==> src/rtl/comp_serial_pkg.sv <==
// Shared definitions for the serial magnitude comparator.
//   stateT  : FSM state encoding (idle, running, result presented)
//   resultT : encoding of the internal gt/lt/eq result register;
//             RES_NONE means "no decision yet" and drives all flags low
package comp_pkg;

    typedef enum logic [1:0] {
        ST_IDLE = 2'd0,
        ST_RUN  = 2'd1,
        ST_DONE = 2'd2
    } stateT;

    typedef enum logic [1:0] {
        RES_NONE = 2'd0,
        RES_GT   = 2'd1,
        RES_LT   = 2'd2,
        RES_EQ   = 2'd3
    } resultT;

endpackage

==> src/rtl/comp_serial_if.sv <==
// Request/result bundle of the serial comparator.
//   iStart/iSigned/iA/iB : request side, driven by the master
//   oBusy/oDone          : handshake status, driven by the slave
//   oAgtB/oAltB/oAeqB    : one-hot result flags
//   oCycles              : digits examined for the last result
interface comp_serial_if #(
    parameter int WIDTH = 16,
    parameter int DIGIT = 4
) ();
    localparam int NDIG = WIDTH / DIGIT;
    localparam int CW   = $clog2(NDIG + 1);

    logic             iStart;
    logic             iSigned;
    logic [WIDTH-1:0] iA;
    logic [WIDTH-1:0] iB;
    logic             oBusy;
    logic             oDone;
    logic             oAgtB;
    logic             oAltB;
    logic             oAeqB;
    logic [CW-1:0]    oCycles;

    modport master (
        output iStart, iSigned, iA, iB,
        input  oBusy, oDone, oAgtB, oAltB, oAeqB, oCycles
    );

    modport slave (
        input  iStart, iSigned, iA, iB,
        output oBusy, oDone, oAgtB, oAltB, oAeqB, oCycles
    );
endinterface

==> src/rtl/comp_serial_digit.sv <==
// Combinational unsigned compare of one DIGIT-bit digit.
//   iA, iB : digit of each operand
//   oGt    : iA > iB
//   oLt    : iA < iB
module comp_digit #(
    parameter int DIGIT = 4
) (
    input  logic [DIGIT-1:0] iA,
    input  logic [DIGIT-1:0] iB,
    output logic             oGt,
    output logic             oLt
);
    assign oGt = (iA > iB);
    assign oLt = (iA < iB);
endmodule

==> src/rtl/comp_serial.sv <==
// Multi-cycle magnitude comparator: compares two WIDTH-bit operands MSB-first,
// DIGIT bits per clock, unsigned or two's-complement, with optional early exit.
//   iClk, iRsn : clock (rising edge) and asynchronous active-low reset
//   bus        : slave side of comp_serial_if (start/busy/done handshake,
//                operands, one-hot result flags, digit count)
module comp_serial
    import comp_pkg::*;
#(
    parameter int WIDTH      = 16,
    parameter int DIGIT      = 4,
    parameter bit EARLY_EXIT = 1'b1
) (
    input logic          iClk,
    input logic          iRsn,
    comp_serial_if.slave bus
);
    localparam int NDIG = WIDTH / DIGIT;
    localparam int CW   = $clog2(NDIG + 1);

    localparam logic [WIDTH-1:0] MSB_MASK = WIDTH'(1) << (WIDTH - 1);
    localparam logic [CW-1:0]    LAST_IDX = CW'(NDIG - 1);

    stateT            state;
    logic [WIDTH-1:0] shA;
    logic [WIDTH-1:0] shB;
    logic [CW-1:0]    digCnt;
    logic [CW-1:0]    cycles;
    resultT           recRes;    // first unequal digit seen so far (hidden while busy)
    resultT           res;       // published result
    logic             busy;
    logic             done;

    logic             dGt;
    logic             dLt;
    resultT           digRes;
    logic             decide;

    comp_digit #(
        .DIGIT (DIGIT)
    ) uDigit (
        .iA  (shA[WIDTH-1 -: DIGIT]),
        .iB  (shB[WIDTH-1 -: DIGIT]),
        .oGt (dGt),
        .oLt (dLt)
    );

    // Keep the earliest unequal digit; later digits cannot change the ordering.
    always_comb begin
        digRes = recRes;
        if (recRes == RES_NONE) begin
            if (dGt) begin
                digRes = RES_GT;
            end else if (dLt) begin
                digRes = RES_LT;
            end
        end
        decide = (EARLY_EXIT && (dGt || dLt)) || (digCnt == LAST_IDX);
    end

    always_ff @(posedge iClk or negedge iRsn) begin
        if (!iRsn) begin
            state  <= ST_IDLE;
            shA    <= '0;
            shB    <= '0;
            digCnt <= '0;
            cycles <= '0;
            recRes <= RES_NONE;
            res    <= RES_NONE;
            busy   <= 1'b0;
            done   <= 1'b0;
        end else begin
            case (state)
                ST_IDLE, ST_DONE: begin
                    done <= 1'b0;
                    if (bus.iStart) begin
                        // Flipping the sign bit maps two's complement onto offset
                        // binary, so the unsigned digit compare orders correctly.
                        shA    <= bus.iA ^ (bus.iSigned ? MSB_MASK : '0);
                        shB    <= bus.iB ^ (bus.iSigned ? MSB_MASK : '0);
                        digCnt <= '0;
                        cycles <= '0;
                        recRes <= RES_NONE;
                        res    <= RES_NONE;
                        busy   <= 1'b1;
                        state  <= ST_RUN;
                    end else begin
                        state <= ST_IDLE;
                    end
                end
                ST_RUN: begin
                    shA    <= shA << DIGIT;
                    shB    <= shB << DIGIT;
                    digCnt <= digCnt + CW'(1);
                    recRes <= digRes;
                    if (decide) begin
                        res    <= (digRes == RES_NONE) ? RES_EQ : digRes;
                        cycles <= digCnt + CW'(1);
                        busy   <= 1'b0;
                        done   <= 1'b1;
                        state  <= ST_DONE;
                    end
                end
                default: begin
                    state <= ST_IDLE;
                end
            endcase
        end
    end

    assign bus.oBusy   = busy;
    assign bus.oDone   = done;
    assign bus.oAgtB   = (res == RES_GT);
    assign bus.oAltB   = (res == RES_LT);
    assign bus.oAeqB   = (res == RES_EQ);
    assign bus.oCycles = cycles;
endmodule

==> src/flat_wrapper.sv <==
// flat-port wrapper written by rule: the top's interface ports become plain ports
module comp_serial_flat import comp_pkg::*;
#(
    parameter int WIDTH      = 16,
    parameter int DIGIT      = 4,
    parameter bit EARLY_EXIT = 1'b1
)
  (iClk, iRsn, bus_iStart, bus_iSigned, bus_iA, bus_iB, bus_oBusy, bus_oDone, bus_oAgtB, bus_oAltB, bus_oAeqB, bus_oCycles);
  comp_serial_if #(.WIDTH(WIDTH), .DIGIT(DIGIT)) bus_i ();
  input logic iClk;
  input logic iRsn;
  input wire logic [$bits(bus_i.iStart)-1:0] bus_iStart;
  input wire logic [$bits(bus_i.iSigned)-1:0] bus_iSigned;
  input wire logic [$bits(bus_i.iA)-1:0] bus_iA;
  input wire logic [$bits(bus_i.iB)-1:0] bus_iB;
  output wire logic [$bits(bus_i.oBusy)-1:0] bus_oBusy;
  output wire logic [$bits(bus_i.oDone)-1:0] bus_oDone;
  output wire logic [$bits(bus_i.oAgtB)-1:0] bus_oAgtB;
  output wire logic [$bits(bus_i.oAltB)-1:0] bus_oAltB;
  output wire logic [$bits(bus_i.oAeqB)-1:0] bus_oAeqB;
  output wire logic [$bits(bus_i.oCycles)-1:0] bus_oCycles;
  assign bus_i.iStart = bus_iStart;
  assign bus_i.iSigned = bus_iSigned;
  assign bus_i.iA = bus_iA;
  assign bus_i.iB = bus_iB;
  assign bus_oBusy = bus_i.oBusy;
  assign bus_oDone = bus_i.oDone;
  assign bus_oAgtB = bus_i.oAgtB;
  assign bus_oAltB = bus_i.oAltB;
  assign bus_oAeqB = bus_i.oAeqB;
  assign bus_oCycles = bus_i.oCycles;
  comp_serial #(.WIDTH(WIDTH), .DIGIT(DIGIT), .EARLY_EXIT(EARLY_EXIT)) u_core (.iClk(iClk), .iRsn(iRsn), .bus(bus_i));
endmodule
==> config.mk <==
export PLATFORM = ihp-sg13g2
export DESIGN_NAME = comp_serial_flat
export DESIGN_NICKNAME = d
export VERILOG_FILES = /design/src/rtl/comp_serial_pkg.sv /design/src/rtl/comp_serial_if.sv /design/src/rtl/comp_serial_digit.sv /design/src/rtl/comp_serial.sv /design/src/flat_wrapper.sv
export SDC_FILE = /design/constraint.sdc
export NUM_CORES = 1
export LEC_CHECK = 0
export BUFFER_PORTS_ARGS = -buffer_cell sg13g2_buf_1
export CORE_MARGIN = 30
export CORE_UTILIZATION = 30
export CTS_BUF_LIST = sg13g2_buf_4
export DETAILED_ROUTE_END_ITERATION = 6
export GPL_ROUTABILITY_DRIVEN = 1
export GPL_TIMING_DRIVEN = 0
export SLEW_MARGIN = 5
export SYNTH_ARGS = -nofsm -noshare
export SYNTH_HDL_FRONTEND = slang
export SYNTH_HIERARCHICAL = 1
export SYNTH_SLANG_ARGS = --single-unit
==> constraint.sdc <==
create_clock -name iClk -period 1.3 [get_ports iClk]
set_input_delay 0.065 -clock iClk [delete_from_list [all_inputs] [get_ports iClk]]
set_output_delay 0.065 -clock iClk [all_outputs]
set_load 0.01 [all_outputs]
==> results.rst, run 1 <==
.. list-table::
   :header-rows: 1

   * - Metric
     - Value
   * - Y dimension of the die
     - 173 um
   * - Capturing element type of the critical path
     - flip-flop
   * - Max-fanout violation count
     - 0
   * - CTS HTree Levels
     - 3
   * - Number of max-cap violations
     - 0
   * - Total die area
     - 0.0299 mm^2
   * - Area growth from synthesis to layout
     - 19.2%
   * - Static Leakage
     - 502 nW
   * - Port bufs
     - 43
   * - Die width
     - 173 um
   * - Worst Reg-to-Reg Cells
     - 8
   * - Share of synthesized area occupied by flip-flops and latches
     - 0.590
   * - Total negative setup slack
     - 0 ns
   * - Setup repair after global routing missed its margin
     - true
   * - Largest net degree at the start of global routing
     - 9
   * - Arrival time at the worst endpoint
     - 1.40 ns
   * - Via density per instance
     - 5.88
   * - Worst-path cell with the longest stage delay
     - sg13g2_or4_1
   * - Max incr delay on CP
     - 0.23 ns
   * - Highest achievable clock rate
     - 778 MHz
   * - Primary flip-flop cell chosen by synthesis mapping
     - sg13g2_dfrbpq_1
   * - WL Metal3
     - 3730 um
   * - GRT Residual Overflow
     - 0
   * - Critical Path Start
     - u_core/shA[13]
   * - Kind of start point of the critical path
     - flip-flop
   * - Nets
     - 329
   * - Worst-path fanout max
     - 6
   * - Antenna violations before repair
     - 0
   * - Total half-perimeter wirelength after legalization and detailed placement
     - 6230 um
   * - WL Metal2
     - 4080 um
   * - Post-DRT Antenna Nets
     - 0
   * - Cells along the critical path
     - xor2_1 -> buf_1 -> nor4_2 -> or4_1 -> nor2_2 -> and3_2 -> nand2b_2 -> a21o_1
   * - Status
     - finished clean
   * - Number of flip-flops and latches in the synthesized netlist
     - 46
   * - Startpoint-to-endpoint class of the critical path
     - reg -> reg
   * - Largest area contributor in the synthesized netlist
     - sg13g2_dfrbpq_1
   * - Top Layer Used
     - Metal4
   * - Final hold viol count
     - 0
   * - Final weighted congestion in routability-driven placement
     - 0.520
   * - Filler cells
     - 806
   * - Kind of path behind the tightest hold check
     - in -> reg
   * - Combined area of the multi-input logic cells
     - 0.00133 mm^2
   * - Global-route wire length before repair
     - 11800 um
   * - Top cell types by occurrence after synthesis
     - 52 x sg13g2_nand2_1, 46 x sg13g2_dfrbpq_1, 32 x sg13g2_a22oi_1
   * - Power density relative to cell area
     - 1180 mW/mm^2
   * - Number of vias in the routed layout
     - 1723
   * - Cell with the most instances after synthesis
     - sg13g2_nand2_1
   * - Setup WS pre-CTS
     - -0.0858 ns
   * - Clock slew at reported path FFs
     - 0.04 ns
   * - Vias in the first global route
     - 1826
   * - Count of clock tree sinks
     - 46
   * - Routed Wire Length
     - 7900 um
   * - Clock buffer count from CTS
     - 9
   * - Diodes inserted
     - 0
   * - Post-Route Skew
     - 0.00602 ns
   * - Final Critical Period
     - 1.29 ns
   * - Cell count after synthesis
     - 211
   * - Final count of negative-setup-slack endpoints
     - 0
   * - Area taken by flip-flops and latches
     - 0.00226 mm^2
   * - Pins Over Slew Limit
     - 0
   * - Metal4 wirelength from detailed routing
     - 81 um
   * - First drt pass iteration count
     - 4
   * - Post-synth cell types
     - 26
   * - Post-synthesis instance area
     - 0.00382 mm^2
   * - Synth warnings
     - 5
   * - Starting density of the core
     - 0.310
   * - Clk Latency, worst-skew pair
     - 0.23 ns
   * - # rows
     - 29
   * - CTS tree
     - built
   * - Per-instance average area after synthesis
     - 18.1 um^2
   * - Pin slew with the least headroom to its limit
     - 0.233 ns
   * - Reg-to-Reg Start
     - u_core/shA[13]
   * - Top Ports
     - 44
   * - # Taps
     - 0
   * - Endpoint required time on the critical path
     - 1.42 ns
   * - Clock tree root buffer cell
     - sg13g2_buf_4
   * - Peak supply drop
     - 10100 uV
   * - Fraction of final layout cells sized beyond drive strength 1
     - 0.116
   * - Number of buffers on the longest clock path
     - 2
   * - Main area contributors after synthesis
     - sg13g2_dfrbpq_1 59%, sg13g2_nand2_1 9.9%, sg13g2_a22oi_1 9.1%
   * - Nets in the synthesized netlist
     - 247
   * - Crit path setup slack, layout
     - 0.0140 ns
   * - Core area
     - 0.0123 mm^2
   * - Iter 0 DRT Violations
     - 64
   * - DRC Markers
     - 0
   * - Synth top area share
     - 0.590
   * - Final period util
     - 0.989
   * - WL/cell
     - 27.0 um
   * - Global routing usage summed across all routing layers
     - 0.0355
   * - Number of cells traversed by the worst hold path
     - 3
   * - Relative slew slack
     - 0.907
   * - Hold wc startpoint
     - bus_iB[0]
layer usage:
layer | vias up | global-route usage
Metal3 | 21 | 0.0616
Metal5 | - | 0
Metal4 | 0 | 0
Metal2 | 775 | 0.0826
Metal1 | 927 | -
cell type report:
cell class / count / share of cell area
Buffer: 11 / 0.0371
Clock buffer: 9 / 0.0287
Clock inverter: 2 / 0.00239
Inverter: 14 / 0.0167
Multi-Input combinational cell: 139 / 0.293
Sequential cell: 46 / 0.497
Timing Repair Buffer: 72 / 0.125
timing repair:
action | in CTS | in global routing
pin swaps | 10 | 9
setup buffers | 7 | 1
hold endpoints to repair | 0 | 2
hold buffers | 0 | 2
gates cloned | 0 | 0
gates resized for setup | 12 | 4
endpoints found under the setup margin | 22 | 32
cells by family after synthesis:
group                  count (synthesis)  synth area share
flip-flops                            46             0.590
AO/OA/AOI/OAI                         52             0.141
AND/OR/NAND/NOR                       80             0.172
XOR/XNOR                               7            0.0266
buffers and inverters                 26            0.0703
cells in the final DEF (no fill, tap or decap), types with 6 or more instances in the layout:
| cell type | n |
|---|---|
| sg13g2_dfrbpq_1 | 40 |
| sg13g2_inv_1 | 16 |
| sg13g2_a22oi_1 | 32 |
| sg13g2_buf_8 | 6 |
| sg13g2_xor2_1 | 6 |
| sg13g2_nand2_1 | 52 |
| sg13g2_buf_1 | 70 |
| sg13g2_buf_4 | 11 |
| sg13g2_dfrbpq_2 | 6 |
| sg13g2_o21ai_1 | 14 |
flip-flops by register name, summed over array words and instances (netlist names):
name                count
u_core/bus.oBusy        1
u_core/bus.oCycles      3
u_core/bus.oDone        1
u_core/digCnt           3
u_core/recRes           2
u_core/res              2
u_core/shA             16
u_core/shB             16
u_core/state            2
critical path, delay by kind of cell, from the launching register on:
family | cells | cell delay [ns]
xor+xnor | 1 | 0.13
buf+inv | 1 | 0.10
simple gates | 5 | 0.61
compound gates | 1 | 0.11
flops | 1 | 0.21
per-stage QoR:
stage	hold WS [ns]	total power, mW	util	area, um^2	cells
after floorplan	0.162	4.17	-	3820	211
after global placement	0.253	4.55	0.336	4130	254
after CTS	0.00486	5.40	0.368	4530	291
final	0.0149	5.38	0.370	4550	293
after global routing	0.00382	5.67	0.370	4550	293
after detailed placement	0.253	4.66	0.347	4270	273
final timing paths:
| check | endpoint | slack [ns] |
|---|---|---|
| min in group asynchronous | u_core/shB[11] | 0.30 |
| setup reg to reg | u_core/bus.oBusy | 0.01 |
| hold / removal | u_core/shB[0] | 0.01 |
| setup / recovery | u_core/bus.oBusy | 0.01 |
| max in group asynchronous | u_core/bus.oCycles[0] | 0.61 |
| hold reg to reg | u_core/shB[8] | 0.29 |
power by group:
| part | internal, mW | switching (mW) |
|---|---|---|
| clock network | 0.259 | 0.306 |
| logic | 0.832 | 0.901 |
| registers | 2.83 | 0.251 |
| total | 3.92 | 1.46 |
(Power assumes the default switching activity.)
==> run 2, diff against run 1 <==
==> constraint.sdc (replaced) <==
create_clock -name iClk -period 1.6 [get_ports iClk]
set_input_delay 0.08 -clock iClk [delete_from_list [all_inputs] [get_ports iClk]]
set_output_delay 0.08 -clock iClk [all_outputs]
set_load 0.1 [all_outputs]
==> results.rst, run 2 (synthesized netlist as in run 1, its figures left out) <==
.. list-table::
   :header-rows: 1

   * - Metric
     - Value
   * - Final hold viol count
     - 0
   * - Starting density of the core
     - 0.310
   * - Via density per instance
     - 5.94
   * - Number of vias in the routed layout
     - 1687
   * - Arrival time at the worst endpoint
     - 1.51 ns
   * - Number of max-cap violations
     - 0
   * - Count of clock tree sinks
     - 46
   * - # rows
     - 29
   * - Post-DRT Antenna Nets
     - 0
   * - Total negative setup slack
     - 0 ns
   * - Commonest non-fill, non-tap cells in the layout
     - 67 x sg13g2_buf_1, 52 x sg13g2_nand2_1, 46 x sg13g2_dfrbpq_1
   * - Highest achievable clock rate
     - 718 MHz
   * - Clk Latency, worst-skew pair
     - 0.23 ns
   * - Count of non-filler cells in the finished layout
     - 284
   * - Core area
     - 0.0123 mm^2
   * - Setup bufs post-CTS
     - 0
   * - Largest net degree at the start of global routing
     - 9
   * - Vias in the first global route
     - 1807
   * - Final Critical Period
     - 1.39 ns
   * - GRT Residual Overflow
     - 0
   * - Post-Route Skew
     - 0.00602 ns
   * - Cell Area, Placed
     - 0.00427 mm^2
   * - Pins Over Slew Limit
     - 0
   * - Power density relative to cell area
     - 1010 mW/mm^2
   * - First drt pass iteration count
     - 4
   * - Number of buffers on the longest clock path
     - 2
   * - Placed Cells
     - 273
   * - Kind of start point of the critical path
     - flip-flop
   * - Port bufs
     - 43
   * - Area growth from synthesis to layout
     - 15.5%
   * - CTS tree
     - built
   * - WL Metal2
     - 3890 um
   * - Clock tree root buffer cell
     - sg13g2_buf_4
   * - Relative slew slack
     - 0.830
   * - Diodes inserted
     - 0
   * - Worst-path fanout max
     - 8
   * - Routed Wire Length
     - 7710 um
   * - Die width
     - 173 um
   * - Endpoint required time on the critical path
     - 1.72 ns
   * - Kind of path behind the tightest hold check
     - in -> reg
   * - Global routing usage summed across all routing layers
     - 0.0350
   * - Nets
     - 320
   * - Smallest hold slack
     - 0.0315 ns
   * - Final period util
     - 0.870
   * - Setup repair after global routing missed its margin
     - false
   * - Largest registers
     - u_core/shA: 16 flops, u_core/shB: 16 flops
   * - Total design power
     - 4.45 mW
   * - CTS HTree Levels
     - 3
   * - Antenna violations before repair
     - 0
   * - Capturing element type of the critical path
     - flip-flop
   * - WL/cell
     - 27.1 um
   * - Pin slew with the least headroom to its limit
     - 0.427 ns
   * - DRC Markers
     - 0
   * - Static Leakage
     - 511 nW
   * - Post-layout instance area
     - 0.00441 mm^2
   * - WL Metal3
     - 3730 um
   * - Resized Gates After CTS
     - 0
   * - Fraction of final layout cells sized beyond drive strength 1
     - 0.0669
   * - Clock buffer count from CTS
     - 9
   * - Peak supply drop
     - 7540 uV
   * - Top Ports
     - 44
   * - Final count of negative-setup-slack endpoints
     - 0
   * - Status
     - finished clean
   * - # Taps
     - 0
   * - Total half-perimeter wirelength after legalization and detailed placement
     - 6230 um
   * - Startpoint-to-endpoint class of the critical path
     - reg -> reg
   * - Max-fanout violation count
     - 0
   * - Global-route wire length before repair
     - 11600 um
   * - Final weighted congestion in routability-driven placement
     - 0.520
   * - Iter 0 DRT Violations
     - 80
   * - Clock slew at reported path FFs
     - 0.05 ns
   * - Metal4 wirelength from detailed routing
     - 83 um
   * - Commonest non-fill, non-tap cell in the layout
     - sg13g2_buf_1
   * - Y dimension of the die
     - 173 um
   * - Number of buffers inserted by hold repair at cts
     - 0
   * - Total die area
     - 0.0299 mm^2
-- run 2: cell types whose count changed in the layout (fill, tap and decap cells not counted), moves of 2 or more --
cell	delta
sg13g2_nor4_1	+3
sg13g2_dfrbpq_2	-6
sg13g2_dfrbpq_1	+6
sg13g2_buf_2	-3
sg13g2_buf_1	-3
sg13g2_nor4_2	-3
sg13g2_dlygate4sd3_1	-2
-- run 2: per-stage QoR --
step | setup slack [ns] | util
after floorplan | 0.390 | -
after global placement | 0.137 | 0.336
after detailed placement | 0.214 | 0.347
after CTS | 0.197 | 0.358
after global routing | 0.0665 | 0.358
final | 0.208 | 0.358
-- run 2: final timing paths --
check                           cells past startpoint            from  slack (ns)               endpoint
worst max register to register                      8  u_core/shB[13]        0.21       u_core/bus.oBusy
min in group asynchronous                           3            iRsn        0.31         u_core/shB[11]
worst min-delay path                                3       bus_iB[0]        0.03          u_core/shB[0]
worst min register to register                      2   u_core/shB[8]        0.29          u_core/shB[8]
max in group asynchronous                           4            iRsn        0.89  u_core/bus.oCycles[0]
worst max-delay path                                8  u_core/shB[13]        0.21       u_core/bus.oBusy
-- run 2: cell type report --
| type | instances | area (um^2) |
|---|---|---|
| Clock buffer | 9 | 131 |
| Timing Repair Buffer | 62 | 450 |
| Buffer | 12 | 192 |
| Multi-Input combinational cell | 139 | 1300 |
| Sequential cell | 46 | 2250 |
| Clock inverter | 2 | 10.9 |
| Fill cell | 802 | 7900 |
| Inverter | 14 | 76.2 |
-- run 2: worst max-delay path, cell delays in order (launching register included) --
cell             delay, ns
sg13g2_dfrbpq_1       0.21
sg13g2_nand2b_1       0.10
sg13g2_a221oi_1       0.10
sg13g2_nor4_1         0.28
sg13g2_nor2_1         0.11
sg13g2_and3_1         0.12
sg13g2_buf_8          0.08
sg13g2_nand2b_2       0.14
sg13g2_a21o_1         0.14
-- run 2: report_power, final --
group | internal (mW) | switching, mW
sequential | 2.28 | 0.207
clock | 0.210 | 0.249
combinational | 0.597 | 0.904
-- run 2: layer usage --
metal   up-vias  track usage  part of all wire
Metal3       17       0.0614              0.48
Metal2      759       0.0804              0.51
Metal4        2            0             0.011
Metal1      909            -                 -
Metal5        -            0           0.00039
==> run 3, diff against run 2 <==
- ABC_AREA: default -> 1
==> results.rst, run 3 <==
.. list-table::
   :header-rows: 1

   * - Metric
     - Value
   * - Total negative setup slack
     - 0 ns
   * - Crit path setup slack, layout
     - 0.343 ns
   * - Max-fanout violation count
     - 0
   * - Cell Area, Placed
     - 0.00447 mm^2
   * - Peak supply drop
     - 5900 uV
   * - Post-synth cell types
     - 24
   * - Final Critical Period
     - 1.26 ns
   * - Post-layout instance area
     - 0.00466 mm^2
   * - Die width
     - 176 um
   * - Post-synthesis instance area
     - 0.00403 mm^2
   * - GRT Residual Overflow
     - 0
   * - Primary flip-flop cell chosen by synthesis mapping
     - sg13g2_dfrbpq_1
   * - Largest registers
     - u_core/shA: 16 flops, u_core/shB: 16 flops
   * - Top cell types by occurrence after synthesis
     - 47 x sg13g2_nand2_1, 46 x sg13g2_dfrbpq_1, 41 x sg13g2_inv_1
   * - Total half-perimeter wirelength after legalization and detailed placement
     - 6750 um
   * - CTS tree
     - built
   * - Commonest non-fill, non-tap cell in the layout
     - sg13g2_buf_1
   * - Setup repair after global routing missed its margin
     - false
   * - Arrival time at the worst endpoint
     - 1.36 ns
   * - Kind of path behind the tightest hold check
     - in -> reg
   * - Synth warnings
     - 5
   * - Port bufs
     - 43
   * - Pins Over Slew Limit
     - 0
   * - Main area contributors after synthesis
     - sg13g2_dfrbpq_1 56%, sg13g2_nand2_1 8.5%, sg13g2_o21ai_1 7.7%
   * - Count of clock tree sinks
     - 46
   * - Smallest hold slack
     - 0.0136 ns
   * - Number of flip-flops and latches in the synthesized netlist
     - 46
   * - Number of max-cap violations
     - 0
   * - Highest achievable clock rate
     - 796 MHz
   * - Nets in the synthesized netlist
     - 285
   * - Y dimension of the die
     - 176 um
   * - Synth top area share
     - 0.560
   * - Resized Gates After CTS
     - 0
   * - Share of synthesized area occupied by flip-flops and latches
     - 0.560
   * - Number of vias in the routed layout
     - 1862
   * - Largest net degree at the start of global routing
     - 9
   * - Top Ports
     - 44
   * - DRC Markers
     - 0
   * - Filler cells
     - 854
   * - Final period util
     - 0.786
   * - Status
     - finished clean
   * - Final count of negative-setup-slack endpoints
     - 0
   * - Worst-path fanout max
     - 8
   * - Startpoint-to-endpoint class of the critical path
     - reg -> reg
   * - Clk Latency, worst-skew pair
     - 0.23 ns
   * - Nets
     - 360
   * - Via density per instance
     - 5.75
   * - Global routing usage summed across all routing layers
     - 0.0380
   * - Clock slew at reported path FFs
     - 0.05 ns
   * - Largest area contributor in the synthesized netlist
     - sg13g2_dfrbpq_1
   * - Setup WS pre-CTS
     - 0.349 ns
   * - Relative slew slack
     - 0.830
   * - Endpoint required time on the critical path
     - 1.70 ns
   * - Antenna violations before repair
     - 0
   * - Pin slew with the least headroom to its limit
     - 0.426 ns
   * - Clock tree root buffer cell
     - sg13g2_buf_4
   * - Total die area
     - 0.0309 mm^2
   * - Cell with the most instances after synthesis
     - sg13g2_nand2_1
   * - Area growth from synthesis to layout
     - 15.7%
   * - Iter 0 DRT Violations
     - 97
   * - Final weighted congestion in routability-driven placement
     - 0.492
   * - Worst-path cell with the longest stage delay
     - sg13g2_dfrbpq_1
   * - Per-instance average area after synthesis
     - 16.2 um^2
   * - Starting density of the core
     - 0.308
   * - Total design power
     - 4.60 mW
   * - Post-DRT Antenna Nets
     - 0
   * - Max incr delay on CP
     - 0.23 ns
   * - Diodes inserted
     - 0
   * - Core occupancy in the finished layout
     - 0.357
   * - # Taps
     - 0
   * - # rows
     - 30
   * - Cell count after synthesis
     - 249
   * - Power density relative to cell area
     - 987 mW/mm^2
   * - Final hold viol count
     - 0
   * - Commonest non-fill, non-tap cells in the layout
     - 61 x sg13g2_buf_1, 47 x sg13g2_nand2_1, 46 x sg13g2_dfrbpq_1
   * - Post-Route Skew
     - 0.00536 ns
   * - Core area
     - 0.0131 mm^2
   * - Cell repeated most along the worst path
     - sg13g2_buf_1
   * - Static Leakage
     - 545 nW
   * - Placed Cells
     - 310
   * - Cells along the critical path
     - nand2_2 -> nand2_1 -> buf_8 -> buf_1 -> buf_4 -> buf_1 -> o21ai_1
   * - Clock buffer count from CTS
     - 9
   * - Fraction of final layout cells sized beyond drive strength 1
     - 0.108
   * - CTS HTree Levels
     - 3
   * - Number of buffers on the longest clock path
     - 2
   * - Capturing element type of the critical path
     - flip-flop
   * - WL/cell
     - 25.7 um
   * - Global-route wire length before repair
     - 13200 um
   * - Routed Wire Length
     - 8320 um
   * - Vias in the first global route
     - 1990
   * - First drt pass iteration count
     - 4
   * - Kind of start point of the critical path
     - flip-flop
   * - Count of non-filler cells in the finished layout
     - 324
==> run 3: cell types whose count changed in the layout (fill, tap and decap cells not counted), moves of 3 or more <==
cell / previous run / this run
sg13g2_a22oi_1: 32 / 22
sg13g2_buf_1: 67 / 61
sg13g2_buf_2: 0 / 3
sg13g2_buf_8: 6 / 3
sg13g2_dlygate4sd3_1: 0 / 3
sg13g2_inv_1: 16 / 43
sg13g2_nand2_1: 52 / 47
sg13g2_nand2_2: 0 / 7
sg13g2_nand3_1: 0 / 5
sg13g2_nor2_1: 4 / 7
sg13g2_nor2_2: 1 / 4
sg13g2_nor4_1: 3 / 0
sg13g2_o21ai_1: 14 / 34
==> run 3: layer usage <==
layer,track usage,share of wire,routed length [um],up-vias
Metal5,0,0,0,-
Metal3,0.0504,0.39,3230,33
Metal4,0,0.018,152,0
Metal2,0.108,0.59,4940,839
Metal1,-,-,-,990
==> run 3: layout make-up <==
| cell class | count | area (um^2) | share of cell area |
|---|---|---|---|
| clock buffer | 9 | 131 | 0.0280 |
| sequential | 46 | 2250 | 0.484 |
| timing repair buffer | 64 | 492 | 0.106 |
| multi-input combinational | 150 | 1380 | 0.296 |
| inverter | 44 | 252 | 0.0541 |
| buffer | 9 | 142 | 0.0304 |
| clock inverter | 2 | 10.9 | 0.00234 |
==> run 3: worst paths after layout <==
path,slack (ns),start,end,cells after the start
worst max register to register,0.34,u_core/state[0],u_core/shA[8],7
worst min register to register,0.29,u_core/bus.oCycles[0],u_core/bus.oCycles[0],2
worst max-delay path,0.34,u_core/state[0],u_core/shA[8],7
max in group asynchronous,0.90,iRsn,u_core/shA[11],4
worst min-delay path,0.01,bus_iB[1],u_core/shB[1],3
min in group asynchronous,0.30,iRsn,u_core/shA[9],3
==> run 3: where the power goes <==
| part | internal [mW] | switching [mW] |
|---|---|---|
| Combinational | 0.601 | 1.04 |
| Sequential | 2.28 | 0.210 |
| Clock | 0.211 | 0.253 |
| Total | 3.09 | 1.51 |
==> run 3: logic make-up (layout without fill, tap and decap cells) <==
group,count (synthesis),count (layout),share of synthesized area
AOI/OAI and AO/OA,61,61,0.149
xor gates and xnor gates,6,6,0.0216
buffers and inverters,53,128,0.0978
DFF,46,46,0.560
and+or+nand+nor,83,83,0.171
==> run 3: repair_timing <==
action | in CTS | in global routing
setup buffers | 0 | 0
endpoints found under the hold margin | 1 | 2
hold buffers | 1 | 2
==> run 3: worst max-delay path: cells and delay by family, from the launching register on <==
| family | cells | cell delay [ns] |
|---|---|---|
| buffers and inverters | 4 | 0.61 |
| flip-flops | 1 | 0.23 |
| AND/OR/NAND/NOR | 2 | 0.19 |
| AO/OA/AOI/OAI | 1 | 0.11 |
